--- src/rtl/dmux_stream_nway_pkg.sv ---
// rtl/dmux_stream_nway_pkg.sv - shared slot-state encoding and counter width for dmux_stream_nway
// Purpose: definitions shared by the demux top level and its per-channel slots.
//   slot_state_e : per-slot occupancy, EMPTY (no word) or FULL (word waiting for sink)
//   DMUX_CNT_W   : width of each per-channel drain counter (statistics build only)
package dmux_stream_nway_pkg;

    typedef enum logic {
        DMUX_EMPTY = 1'b0,
        DMUX_FULL  = 1'b1
    } slot_state_e;

    localparam int DMUX_CNT_W = 16;

endpackage

--- src/rtl/dmux_slot.sv ---
// rtl/dmux_slot.sv - one output channel register slice of dmux_stream_nway
// Purpose: holds one channel's data word and its EMPTY/FULL state, with an
//   optional drain counter when DMUX_STREAM_STATS_EN is defined.
// Ports:
//   clock, reset      rising-edge clock, asynchronous active-high reset
//   fill              top level accepted a word for this channel this cycle
//   data_in           word to load on fill
//   out_ready         sink takes the word this cycle
//   out_valid         slot is FULL
//   out_data          held word (last value retained while EMPTY)
//   cnt_clr, cnt      synchronous counter clear and drain count (DMUX_STREAM_STATS_EN only)
module dmux_slot
    import dmux_stream_nway_pkg::*;
#(
    parameter int WIDTH = 16
) (
    input  logic                  clock,
    input  logic                  reset,
    input  logic                  fill,
    input  logic [WIDTH-1:0]      data_in,
    input  logic                  out_ready,
    output logic                  out_valid,
    output logic [WIDTH-1:0]      out_data
`ifdef DMUX_STREAM_STATS_EN
    ,
    input  logic                  cnt_clr,
    output logic [DMUX_CNT_W-1:0] cnt
`endif
);

    slot_state_e      state_q, state_d;
    logic [WIDTH-1:0] data_q, data_d;
    logic             drain;

    assign drain = (state_q == DMUX_FULL) && out_ready;

    // A fill takes priority over a drain: a drain and fill in the same cycle
    // hand the old word to the sink and load the new one with no bubble.
    always_comb begin
        state_d = state_q;
        data_d  = data_q;
        if (fill) begin
            state_d = DMUX_FULL;
            data_d  = data_in;
        end else if (drain) begin
            state_d = DMUX_EMPTY;
        end
    end

    always_ff @(posedge clock or posedge reset) begin
        if (reset) begin
            state_q <= DMUX_EMPTY;
            data_q  <= '0;
        end else begin
            state_q <= state_d;
            data_q  <= data_d;
        end
    end

    assign out_valid = (state_q == DMUX_FULL);
    assign out_data  = data_q;

`ifdef DMUX_STREAM_STATS_EN
    logic [DMUX_CNT_W-1:0] cnt_q, cnt_d;

    // Clear wins over a simultaneous drain; the counter wraps naturally.
    always_comb begin
        cnt_d = cnt_q;
        if (cnt_clr) begin
            cnt_d = '0;
        end else if (drain) begin
            cnt_d = cnt_q + 1'b1;
        end
    end

    always_ff @(posedge clock or posedge reset) begin
        if (reset) begin
            cnt_q <= '0;
        end else begin
            cnt_q <= cnt_d;
        end
    end

    assign cnt = cnt_q;
`endif

endmodule

--- src/rtl/dmux_stream_nway.sv ---
// rtl/dmux_stream_nway.sv - registered flow-controlled 1-to-N stream demultiplexer
// Purpose: routes WIDTH-bit words to one of CHANNELS registered output slots
//   chosen by in_sel, each with its own valid/ready back-pressure.
//   Optional macro DMUX_STREAM_STATS_EN adds per-channel drain counters.
// Ports:
//   clock, reset   rising-edge clock, asynchronous active-high reset
//   in_data        input word
//   in_sel         destination channel index
//   in_valid       producer has a word
//   in_ready       word accepted this cycle (independent of in_valid)
//   out_data       flattened slots, channel k = [k*WIDTH +: WIDTH]
//   out_valid      per-channel slot full
//   out_ready      per-channel sink ready
//   cnt_clr        synchronous clear of all counters (DMUX_STREAM_STATS_EN only)
//   cnt_out        per-channel drain counts, [k*16 +: 16] (DMUX_STREAM_STATS_EN only)
//   sel_err        one-cycle pulse after an out-of-range word was dropped
module dmux_stream_nway
    import dmux_stream_nway_pkg::*;
#(
    parameter  int WIDTH    = 16,
    parameter  int CHANNELS = 4,
    localparam int SEL_W    = $clog2(CHANNELS)
) (
    input  logic                           clock,
    input  logic                           reset,
    input  logic [WIDTH-1:0]               in_data,
    input  logic [SEL_W-1:0]               in_sel,
    input  logic                           in_valid,
    output logic                           in_ready,
    output logic [CHANNELS*WIDTH-1:0]      out_data,
    output logic [CHANNELS-1:0]            out_valid,
    input  logic [CHANNELS-1:0]            out_ready,
`ifdef DMUX_STREAM_STATS_EN
    input  logic                           cnt_clr,
    output logic [CHANNELS*DMUX_CNT_W-1:0] cnt_out,
`endif
    output logic                           sel_err
);

    logic [CHANNELS-1:0] sel_hit;
    logic [CHANNELS-1:0] fill;
    logic                sel_busy;
    logic                accept;
    logic                sel_err_q, sel_err_d;

    // Decode by comparison against every legal index so an out-of-range
    // select simply hits nothing and is never treated as busy.
    always_comb begin
        sel_hit  = '0;
        sel_busy = 1'b0;
        for (int k = 0; k < CHANNELS; k++) begin
            if (int'(in_sel) == k) begin
                sel_hit[k] = 1'b1;
                sel_busy   = out_valid[k] & ~out_ready[k];
            end
        end
    end

    assign in_ready  = ~sel_busy;
    assign accept    = in_valid & in_ready;
    assign fill      = sel_hit & {CHANNELS{accept}};
    assign sel_err_d = accept & ~(|sel_hit);

    always_ff @(posedge clock or posedge reset) begin
        if (reset) begin
            sel_err_q <= 1'b0;
        end else begin
            sel_err_q <= sel_err_d;
        end
    end

    assign sel_err = sel_err_q;

    for (genvar k = 0; k < CHANNELS; k++) begin : g_slot
        dmux_slot #(
            .WIDTH(WIDTH)
        ) u_slot (
            .clock     (clock),
            .reset     (reset),
            .fill      (fill[k]),
            .data_in   (in_data),
            .out_ready (out_ready[k]),
            .out_valid (out_valid[k]),
            .out_data  (out_data[k*WIDTH +: WIDTH])
`ifdef DMUX_STREAM_STATS_EN
            ,
            .cnt_clr   (cnt_clr),
            .cnt       (cnt_out[k*DMUX_CNT_W +: DMUX_CNT_W])
`endif
        );
    end

endmodule

--- config.mk ---
export PLATFORM = asap7
export DESIGN_NAME = dmux_stream_nway
export DESIGN_NICKNAME = d
export VERILOG_FILES = /design/src/rtl/dmux_stream_nway_pkg.sv /design/src/rtl/dmux_slot.sv /design/src/rtl/dmux_stream_nway.sv
export SDC_FILE = /design/constraint.sdc
export NUM_CORES = 1
export LEC_CHECK = 0
export BUFFER_PORTS_ARGS = -buffer_cell BUFx4_ASAP7_75t_R
export CAP_MARGIN = 15
export CORE_ASPECT_RATIO = 1.5
export CORE_MARGIN = 2.5
export CORE_UTILIZATION = 50
export CORNER = WC
export DETAILED_ROUTE_END_ITERATION = 12
export GPL_ROUTABILITY_DRIVEN = 1
export PLACE_DENSITY = 0.77
export SYNTH_ARGS = -nofsm -noshare
export SYNTH_HDL_FRONTEND = slang
export SYNTH_SLANG_ARGS = --single-unit
--- constraint.sdc ---
# times in ps, capacitances in fF
create_clock -name clock -period 890 [get_ports clock]
set_input_delay 133.5 -clock clock [delete_from_list [all_inputs] [get_ports clock]]
set_output_delay 133.5 -clock clock [all_outputs]
set_load 1 [all_outputs]
* Yosys cells after proc, flatten, opt, wreduce, memory -nomap -nowiden *
Cells that the tools add are included.

cells by class
  equality and inequality tests = 3
  mux-type cells = 16
  bitwise gates (word level) = 13
  reductions and logical operators = 10

operators by type and width
  operator            count
  $mux 1              16
  $reduce_bool 2->1   4
  $and 1x1->1         6
  $not 1->1           6
  $and 4x4->4         1
  $eq 2x2->1 const B  2
  $logic_and 1x1->1   4
  $reduce_or 4->1     1
  $eq 2x1->1 const B  1
  $logic_not 2->1     1

storage, ports and cells
  register bits after elaboration = 69
  bits of input ports = 25
  output and inout port bits = 70
  word-level logic and storage cells = 51

* Depth between registers and ports, before layout *
Gate-level depths: netlist (run 1).

  depth in word-level cells = 10
  gate-level depth with buffers = 5

* Modules after synthesis *
Synthesis (run 1) repeated with hierarchy kept, for this count alone.

second synthesis, totals
  cell total of the unflattened synthesis = 309
  area, all modules = 45.898 um^2

modules (own cells, without submodules)
  module            times used  cells each  area each (um^2)  sequential area each (um^2)
  dmux_slot         4           73          11.125            6.444
  dmux_stream_nway  1           17          1.400             0.000

* Least setup slack after synthesis (run 1) *
Ideal clock, no wire load.

  path type = in2out
  start = in in_sel[0]
  end = out in_ready
  data arrival time = 300.7 ps
  slack = 455.8 ps
  cell stages on the path = 4
  path through = BUFx3 OR3x1 OA211x2 AO21x1

on the way
  longest elaborated chain between the ends = 6

ends and longest elaborated chain
  element              line                    text
  start, declared      dmux_stream_nway.sv:27  input logic [SEL_W-1:0] in_sel,
  $logic_not 2->1      dmux_stream_nway.sv:52  if (int'(in_sel) == k) begin
  $mux 1 (3 in a row)  dmux_stream_nway.sv:52
  $mux 1 (*)           dmux_stream_nway.sv:52
  $not 1->1 (*)        dmux_stream_nway.sv:59  assign in_ready = ~sel_busy;
  end, declared        dmux_stream_nway.sv:29  output logic in_ready,

Mark *: on every way between the ends. The rest lies on a longest branch, timed or not.

* Final worst setup path (run 1) *
Same ends and word-level chain as after synthesis.

==> flow_summary.yaml, run 1 <==
clocking:
  tritoncts_clock_tree: "done"
  post_cts_resized: 0
  cts_max_path_buffers: 2
  cts-hold-fix-buffers: 0
  cts.sink_count: 68
  cts_buffers: 9
  htree_levels: 3
  path_clk_slew_ps: 30
  worstSkewPairLatency_ps: 88
  clock_tree.root_cell: "BUFx4"
  post_cts_setup_buffers: 0
timing:
  setup_violations: 0
  whs_ps: 63.2
  period_minus_slack_ps: 567
  max_slew.worst_pin.slew_ps: 195
  finalCritPeriodShare: 0.637
  report.final.hold_viol_count: 0
  fmax_mhz: 1760
  setup_tns_ps: 0
  timing.clock.skew_ps: 4.74
  timing_max_transition_violations_final: 0
  slew_headroom: 0.390
  setup_repair_after_global_routing_missed_its_margin: "no"
floorplanning:
  die_y_um: 17.0
  die_width_um: 13.0
  core-area_um2: 92.2
  starting_density_of_the_core: 0.518
  core.rowCount: 43
  die_area_um2: 220
  ios: 95
setup_path:
  critical_path_cell_list: "BUFx4 > INVx2 > OA211x2 > AO21x1 > BUFx4"
  worst_r2r_path_depth: 3
  class_of_the_most_critical_setup_path: "in -> out"
  worst_r2r_startpoint: "g_slot[3].u_slot.out_valid$_DFFE_PP0P_"
  reg2reg_slack_ps: 509
  worstPathArrival_ps: 433
  worstSetupStartpointType: "input port"
  crit_path_end_kind: "output port"
  cp_max_fo: 35
  slowest_stage: "INVx2"
  worst_path_most_repeated_cell: "BUFx4"
  worstReg2RegEnd: "g_slot[3].u_slot.out_data[4]$_DFFE_PP0P_"
  critical-path-max-stage-delay_ps: 97
  critPathRequiredTime_ps: 757
layout:
  nNetsFinal: 503
  post_route_cells_drive_above_1_share: 0.360
  post-route-util: 0.673
  antennaDiodeCount: 0
  area_growth_syn_to_layout_pct: 30.0
worst_hold_path:
  hold_path.class: "in -> reg"
  hold_start: "out_ready[3]"
  hold_end: "g_slot[3].u_slot.out_valid$_DFFE_PP0P_"
  hold_depth: 2
route:
  drt-wirelength-per-cell_um: 2.02
  antenna_violating_nets_post_route: 0
  drt_pass1_iterations: 4
  dr.first_iter.drc_count: 105
  routed-via-count: 3459
  drt-total-wl_um: 1150
  remaining_drc_errors: 0
  viasPerCell: 6.08
logic_synthesis:
  ys.warnings.count: 1
  ys_types: 23
  post_synth_inst_count: 333
  synth_top_area_frac: 0.540
  synth_area_leader_cell: "DFFASRHQNx1"
  synth.avg_cell_area_um2: 0.143
  netlist_area_um2: 47.7
  synth_top_cells_by_area: "DFFASRHQNx1, OA21x2, INVx1"
  yosysSeqAreaShare: 0.540
  ys_seq_elements: 68
power_and_ir_drop:
  power_density_nw_per_um2: 3370
  max-vdd-ir-drop_mv: 1.28
  leak_uw: 0.560
global_routing:
  via_count_of_the_first_global_routing_pass: 3343
  grt_use_total: 0.0650
  pin_count_of_the_biggest_net_entering_global_routing: 44
  global_route_wire_length_before_repair_um: 1770
  grt_overflow_total: 0
placement:
  place_hpwl_um: 919
  place_congestion: 0.559
  placement.io_buffers: 93
job:
  maxCapViolCount: 0
run_status:
  outcome: "complete, no violations"
==> cell type report <==
| type | count | area (um^2) |
|---|---|---|
| multi-input combinational | 148 | 15.4 |
| tie | 69 | 3.02 |
| timing repair buffer | 94 | 9.56 |
| fill | 510 | 30.1 |
| tap | 86 | 2.51 |
| inverter | 88 | 3.91 |
| sequential | 68 | 25.8 |
| clock buffer | 16 | 1.94 |
==> how the worst max path moves through the flow <==
stage                     startpoint                                       end  cells after the start
after floorplan                reset  g_slot[0].u_slot.out_data[0]$_DFFE_PP0P_                      1
after global placement     in_sel[0]                                  in_ready                      5
after global routing       in_sel[0]                                  in_ready                      5
after detailed placement   in_sel[0]                                  in_ready                      5
final                      in_sel[0]                                  in_ready                      5
after CTS                  in_sel[0]                                  in_ready                      5
==> placed cells by master, fill, tap and decap left out <==
cell,Yosys,final
BUFx4,0,102
INVx1,86,85
DFFASRHQNx1,68,68
TIEHIx1,1,68
OA21x2,49,49
AO21x1,34,34
OR5x1,16,16
AND4x1,16,16
AOI21x1,16,16
BUFx8,0,5
OR2x2,4,4
OA211x2,3,3
BUFx2,13,3
INVx2,2,2
NAND2x2,2,2
NAND2x1,2,2
AND4x2,1,1
NOR2x1,1,1
NOR2x2,1,1
NAND3x2,1,1
OAI21x1,1,1
OR3x1,1,1
INVx3,0,1
TIELOx1,1,1
==> registers in the layout (all words and copies together), names as in the netlist <==
signal and count:
g_slot.u_slot.out_data 64, g_slot.u_slot.out_valid 4
==> logic make-up after synthesis <==
logic type | after synthesis | synth area share
and+or+nand+nor | 45 | 0.106
DFF | 68 | 0.540
buffers and inverters | 115 | 0.137
AOI/OAI and AO/OA | 103 | 0.216
other | 2 | 0.00183
==> cell usage after synthesis <==
cell	n
INVx2	2
INVx1	86
OR3x1	1
NOR2x2	1
NAND2x2	2
AO21x1	34
OR2x2	4
BUFx3	6
BUFx2	13
OA21x2	49
DFFASRHQNx1	68
AND4x2	1
TIEHIx1	1
OAI21x1	1
NOR2x1	1
OA211x2	3
TIELOx1	1
BUFx6f	8
AOI21x1	16
NAND3x2	1
OR5x1	16
NAND2x1	2
AND4x1	16
==> critical path, delay by kind of cell <==
| family | cells | cell delay [ps] |
|---|---|---|
| buffers and inverters | 3 | 191 |
| AOI/OAI and AO/OA | 2 | 98 |
==> metal layers <==
layer | track usage | vias to the layer above | wire length [um] | part of all wire
M1 | - | 1295 | - | -
M2 | 0.114 | 1833 | 342 | 0.30
M7 | 0 | - | 1 | 0.00087
M4 | 0.0455 | 70 | 176 | 0.15
M5 | 0.0253 | 2 | 68 | 0.059
M3 | 0.134 | 257 | 563 | 0.49
M6 | 0 | 2 | 0 | 0
==> power by group <==
part	total (uW)	switching, uW	internal [uW]
Combinational	68.9	28.7	39.9
Clock	52.7	22.2	30.6
Sequential	87.5	5.52	81.8
==> stage by stage <==
stage | area (um^2) | total power, uW | setup slack (ps) | instances
2_1_floorplan | 50.7 | 128 | 447 | 400
5_1_grt | 62.1 | 218 | 317 | 569
4_1_cts | 62.1 | 211 | 330 | 569
3_3_place_gp | 60.1 | 158 | 335 | 553
6_report | 62.1 | 209 | 323 | 569
3_5_place_dp | 60.1 | 159 | 331 | 553
No activity file was read; power rests on OpenSTA's default activity.
==> run 2, diff against run 1 <==
--- a/config.mk
+++ b/config.mk
@@ -9,11 +9,11 @@
 export CAP_MARGIN = 15
 export CORE_ASPECT_RATIO = 1.5
 export CORE_MARGIN = 2.5
-export CORE_UTILIZATION = 50
+export CORE_UTILIZATION = 49
 export CORNER = WC
 export DETAILED_ROUTE_END_ITERATION = 12
 export GPL_ROUTABILITY_DRIVEN = 1
-export PLACE_DENSITY = 0.77
+export PLACE_DENSITY = 0.78
 export SYNTH_ARGS = -nofsm -noshare
 export SYNTH_HDL_FRONTEND = slang
 export SYNTH_SLANG_ARGS = --single-unit
==> constraint.sdc (replaced) <==
# times in ps, capacitances in fF
create_clock -name clock -period 455 [get_ports clock]
set_input_delay 68.25 -clock clock [delete_from_list [all_inputs] [get_ports clock]]
set_output_delay 68.25 -clock clock [all_outputs]
set_load 1 [all_outputs]
==> flow_summary.yaml, run 2 (synthesis gave the netlist of run 1 again) <==
run_status:
  outcome: "complete, no violations"
setup_path:
  critical_path_cell_list: "OR3x1 > OA211x2 > AO21x1 > BUFx4"
  setup.worst_path.start: "g_slot[0].u_slot.out_valid$_DFFE_PP0P_"
  worst_r2r_startpoint: "g_slot[3].u_slot.out_valid$_DFFE_PP0P_"
  crit_path_end_kind: "output port"
  slowest_stage: "DFFASRHQNx1"
  critPathRequiredTime_ps: 387
  cp_max_fo: 3
  class_of_the_most_critical_setup_path: "reg -> out"
  worstSetupStartpointType: "register"
  critical-path-max-stage-delay_ps: 104
  worstPathArrival_ps: 372
layout:
  nNetsFinal: 509
  post_route_cells_drive_above_1_share: 0.368
  area_taken_by_multi_input_logic_gates_um2: 15.4
  area_growth_syn_to_layout_pct: 31.2
  layout_common_cells: "BUFx4, INVx1, DFFASRHQNx1, TIEHIx1, OA21x2"
  antennaDiodeCount: 0
  final.fill_count: 514
  layout_commonest_cell: "BUFx4"
  seq_area_um2: 25.8
  largest_register_ff_count: 64
timing:
  finalCritPeriodShare: 0.968
  period_minus_slack_ps: 441
  fmax_mhz: 2270
  max_slew.worst_pin.slew_ps: 180
  timing.clock.skew_ps: 5.64
  timing_max_transition_violations_final: 0
  report.final.hold_viol_count: 0
  setup_tns_ps: 0
  post-route-worst-setup-slack_ps: 14.4
  whs_ps: 19.9
  setup_repair_after_global_routing_missed_its_margin: "no"
  slew_headroom: 0.436
  setup_violations: 0
global_routing:
  globalRoutem2Util: 0.118
  grt_use_total: 0.0672
  globalRoute.busiestLayer: "M3"
  via_count_of_the_first_global_routing_pass: 3362
  global_route_wire_length_before_repair_um: 1850
  pin_count_of_the_biggest_net_entering_global_routing: 40
  groute.layer.m4.usage: 0.0366
  m3_usage: 0.144
  grt_overflow_total: 0
floorplanning:
  die_area_um2: 223
  core.rowCount: 44
  die_width_um: 13.1
  starting_density_of_the_core: 0.503
  die_y_um: 17.1
  ios: 95
  core-area_um2: 94.9
clocking:
  clock_tree.root_cell: "BUFx4"
  tritoncts_clock_tree: "done"
  htree_levels: 3
  worstSkewPairLatency_ps: 89
  cts_buffers: 9
  path_clk_slew_ps: 33
  cts_max_path_buffers: 2
  cts.sink_count: 68
route:
  remaining_drc_errors: 0
  dr_wl_m4_um: 158
  drt_pass1_iterations: 3
  drt-wirelength-per-cell_um: 2.11
  antenna_violating_nets_post_route: 0
  dr.first_iter.drc_count: 145
  routed-via-count: 3623
  wl_m2_um: 352
  routed-wl-m3_um: 628
  drt-total-wl_um: 1220
  viasPerCell: 6.28
power_and_ir_drop:
  leak_uw: 0.569
  max-vdd-ir-drop_mv: 2.16
  power_density_nw_per_um2: 6580
job:
  maxCapViolCount: 0
placement:
  placement.io_buffers: 93
  dp_slack_ps: 85.2
  place_congestion: 0.572
  place_hpwl_um: 970
worst_hold_path:
  hold_start: "out_ready[3]"
  hold_path.class: "in -> reg"
-- run 2: final cells by class --
type | instances | share of cell area
tap | 88 | 0.0410
multi-input combinational | 148 | 0.245
timing repair buffer | 100 | 0.161
inverter | 88 | 0.0624
tie | 69 | 0.0482
sequential | 68 | 0.412
clock buffer | 14 | 0.0279
clock inverter | 2 | 0.00256
-- run 2: through the flow --
step	power (uW)	utilization	cell area [um^2]	instances
2_1_floorplan	251	-	50.7	400
3_3_place_gp	310	0.638	60.6	559
3_5_place_dp	313	0.638	60.6	559
4_1_cts	414	0.659	62.5	576
5_1_grt	426	0.659	62.6	577
6_report	412	0.659	62.6	577
-- run 2: critical path: cells and delay by family, from the launching register on --
| kind | cells | cell delay (ps) |
|---|---|---|
| flops | 1 | 104 |
| compound gates | 2 | 88 |
| buf+inv | 1 | 40 |
| simple gates | 1 | 50 |
-- run 2: repair_timing --
item | in CTS | in global routing
endpoints found under the hold margin | 1 | 0
hold buffers | 1 | 0
setup buffers | 0 | 1
gates resized for setup | 0 | 0
setup endpoints to repair | 0 | 1
-- run 2: metal layers --
layer | vias to the layer above | share of wire
M7 | - | 0
M6 | 0 | 0
M5 | 0 | 0.065
M4 | 71 | 0.13
M3 | 281 | 0.52
M2 | 1963 | 0.29
M1 | 1308 | -
-- run 2: final timing paths --
check	cells past startpoint	end	slack [ps]
hold / removal	3	g_slot[3].u_slot.out_valid$_DFFE_PP0P_	20
setup / recovery	4	in_ready	14
hold reg to reg	1	g_slot[0].u_slot.out_data[6]$_DFFE_PP0P_	84
max in group asynchronous	3	g_slot[2].u_slot.out_data[14]$_DFFE_PP0P_	287
setup reg to reg	4	g_slot[3].u_slot.out_data[14]$_DFFE_PP0P_	113
min in group asynchronous	2	g_slot[0].u_slot.out_valid$_DFFE_PP0P_	27
-- run 2: power breakdown --
group | internal (uW) | total (uW) | switching [uW] | leakage [uW]
Sequential | 160 | 171 | 11.0 | 0.179
Clock | 56.9 | 104 | 47.4 | 0.0334
Combinational | 78.8 | 137 | 57.7 | 0.356
Total | 295 | 412 | 116 | 0.569
==> run 3, diff against run 2 <==
--- a/config.mk
+++ b/config.mk
@@ -5,15 +5,17 @@
 export SDC_FILE = /design/constraint.sdc
 export NUM_CORES = 1
 export LEC_CHECK = 0
+export ABC_CLOCK_PERIOD_IN_PS = 500
 export BUFFER_PORTS_ARGS = -buffer_cell BUFx4_ASAP7_75t_R
 export CAP_MARGIN = 15
 export CORE_ASPECT_RATIO = 1.5
 export CORE_MARGIN = 2.5
-export CORE_UTILIZATION = 49
+export CORE_UTILIZATION = 50
 export CORNER = WC
 export DETAILED_ROUTE_END_ITERATION = 12
 export GPL_ROUTABILITY_DRIVEN = 1
-export PLACE_DENSITY = 0.78
+export PLACE_DENSITY = 0.77
+export RECOVER_POWER = 25
 export SYNTH_ARGS = -nofsm -noshare
 export SYNTH_HDL_FRONTEND = slang
 export SYNTH_SLANG_ARGS = --single-unit
==> constraint.sdc (replaced) <==
# times in ps, capacitances in fF
create_clock -name clock -period 500 [get_ports clock]
set_input_delay 75 -clock clock [delete_from_list [all_inputs] [get_ports clock]]
set_output_delay 75 -clock clock [all_outputs]
set_load 1 [all_outputs]
==> flow_summary.yaml, run 3 (synthesis gave the netlist of run 1 again) <==
run_status:
  outcome: "finished with violations"
  violations: "max-slew violations"
timing:
  setup_repair_after_global_routing_missed_its_margin: "no"
  report.final.hold_viol_count: 0
  slew_headroom: -0.752
  setup_tns_ps: 0
  fmax_mhz: 2210
  timing_max_transition_violations_final: 44
  period_minus_slack_ps: 452
  max_slew.worst_pin.slew_ps: 561
  whs_ps: 26.7
  timing.clock.skew_ps: 6.10
  finalCritPeriodShare: 0.903
  setup_violations: 0
setup_path:
  worstSetupStartpointType: "register"
  slowest_stage: "DFFASRHQNx1"
  worstPathArrival_ps: 377
  crit_buf_inv: 1
  cp_max_fo: 3
  class_of_the_most_critical_setup_path: "reg -> out"
  crit_path_end_kind: "output port"
  critPathTopFamily: "flip-flops"
  critical-path-max-stage-delay_ps: 107
  critical_path_cell_list: "OR3x1 > OA211x2 > AO21x1 > BUFx4"
  critPathRequiredTime_ps: 425
route:
  antenna_violating_nets_post_route: 0
  drt-total-wl_um: 1150
  routed-via-count: 3541
  drt-wirelength-per-cell_um: 2.01
  viasPerCell: 6.21
  remaining_drc_errors: 0
  dr_wl_m4_um: 176
  dr.first_iter.drc_count: 117
  drt_pass1_iterations: 4
  routed-wl-m3_um: 562
  route.top_layer_used: "M5"
  wl_m2_um: 336
layout:
  layout_commonest_cell: "BUFx4"
  largest_register_ff_count: 64
  post-route-util: 0.674
  antennaDiodeCount: 0
  layout_common_cells: "BUFx4, INVx1, DFFASRHQNx1, TIEHIx1, OA21x2"
  nNetsFinal: 505
  finalNonFillerCells: 570
  post_route_cells_drive_above_1_share: 0.360
  area_growth_syn_to_layout_pct: 30.2
power_and_ir_drop:
  switchingPower_uw: 102
  power_share_of_the_clock_group: 0.255
  power_density_nw_per_um2: 6010
  sequentialPowerShare: 0.417
  netSwitchingFraction: 0.273
  share_comb_of_total_power: 0.328
  leak_uw: 0.561
  internal_power_uw: 271
  max-vdd-ir-drop_mv: 2.51
floorplanning:
  die_area_um2: 220
  die_y_um: 17.0
  core.rowCount: 43
  die_width_um: 13.0
  starting_density_of_the_core: 0.518
  ios: 95
  core-area_um2: 92.2
job:
  maxCapViolCount: 0
global_routing:
  grt_overflow_total: 0
  grt_use_total: 0.0631
  pin_count_of_the_biggest_net_entering_global_routing: 44
  global_route_wire_length_before_repair_um: 1720
  via_count_of_the_first_global_routing_pass: 3197
clocking:
  cts.sink_count: 68
  post_cts_setup_buffers: 0
  worstSkewPairLatency_ps: 89
  path_clk_slew_ps: 31
  post_cts_resized: 0
  clock_tree.root_cell: "BUFx4"
  htree_levels: 3
  cts_buffers: 9
  tritoncts_clock_tree: "done"
  cts_max_path_buffers: 2
placement:
  placement.io_buffers: 93
  dp_cells: 554
  place_congestion: 0.559
  place_hpwl_um: 921
worst_hold_path:
  hold_path.class: "in -> reg"
## run 3: worst min-delay path: cells and delay by family
family / cells / cell delay (ps)
buffers and inverters: 2 / 52
AOI/OAI and AO/OA: 1 / 13
## run 3: through the flow
stage               instance area, um^2  total power (uW)  setup slack [ps]
floorplan                          50.7               228               115
global placement                   60.3               282              78.5
detailed placement                 60.3               283              73.0
CTS                                62.2               376              45.4
global route                       62.1               387              35.4
finish                             62.1               374              48.4
## run 3: routing by layer
layer | GRT usage | vias to the layer above
M3 | 0.128 | 266
M6 | 0 | 0
M1 | - | 1298
M4 | 0.0429 | 71
M5 | 0.0254 | 0
M2 | 0.114 | 1906
M7 | 0 | -
## run 3: power by group through the flow
stage	clock network, uW	logic (uW)	registers [uW]
after global placement	0	123	158
after global routing	99.5	130	157
after floorplan	0	70.6	158
after detailed placement	0	124	159
final	95.1	123	156
after CTS	95.2	125	156
## run 3: final cells by class
type	instances	area [um^2]
Sequential cell	68	25.8
Tap cell	86	2.51
Multi-Input combinational cell	148	15.4
Tie cell	69	3.02
Inverter	88	3.88
Clock buffer	15	1.90
Fill cell	508	30.0
Timing Repair Buffer	96	9.71
## run 3: final timing paths
path | slack, ps | cells past startpoint | start | to
min in group asynchronous | 151 | 2 | reset | g_slot[0].u_slot.out_data[12]$_DFFE_PP0P_
hold / removal | 27 | 3 | out_ready[3] | g_slot[3].u_slot.out_valid$_DFFE_PP0P_
setup / recovery | 48 | 4 | g_slot[0].u_slot.out_valid$_DFFE_PP0P_ | in_ready
setup reg to reg | 132 | 3 | g_slot[3].u_slot.out_valid$_DFFE_PP0P_ | g_slot[3].u_slot.out_data[5]$_DFFE_PP0P_
max in group asynchronous | 77 | 3 | reset | g_slot[3].u_slot.out_data[4]$_DFFE_PP0P_
hold reg to reg | 84 | 1 | g_slot[0].u_slot.out_data[6]$_DFFE_PP0P_ | g_slot[0].u_slot.out_data[6]$_DFFE_PP0P_
## run 3: repair_timing
item,4_1_cts,5_1_grt
endpoints found under the setup margin,0,0
endpoints found under the hold margin,0,1
hold buffers,0,1
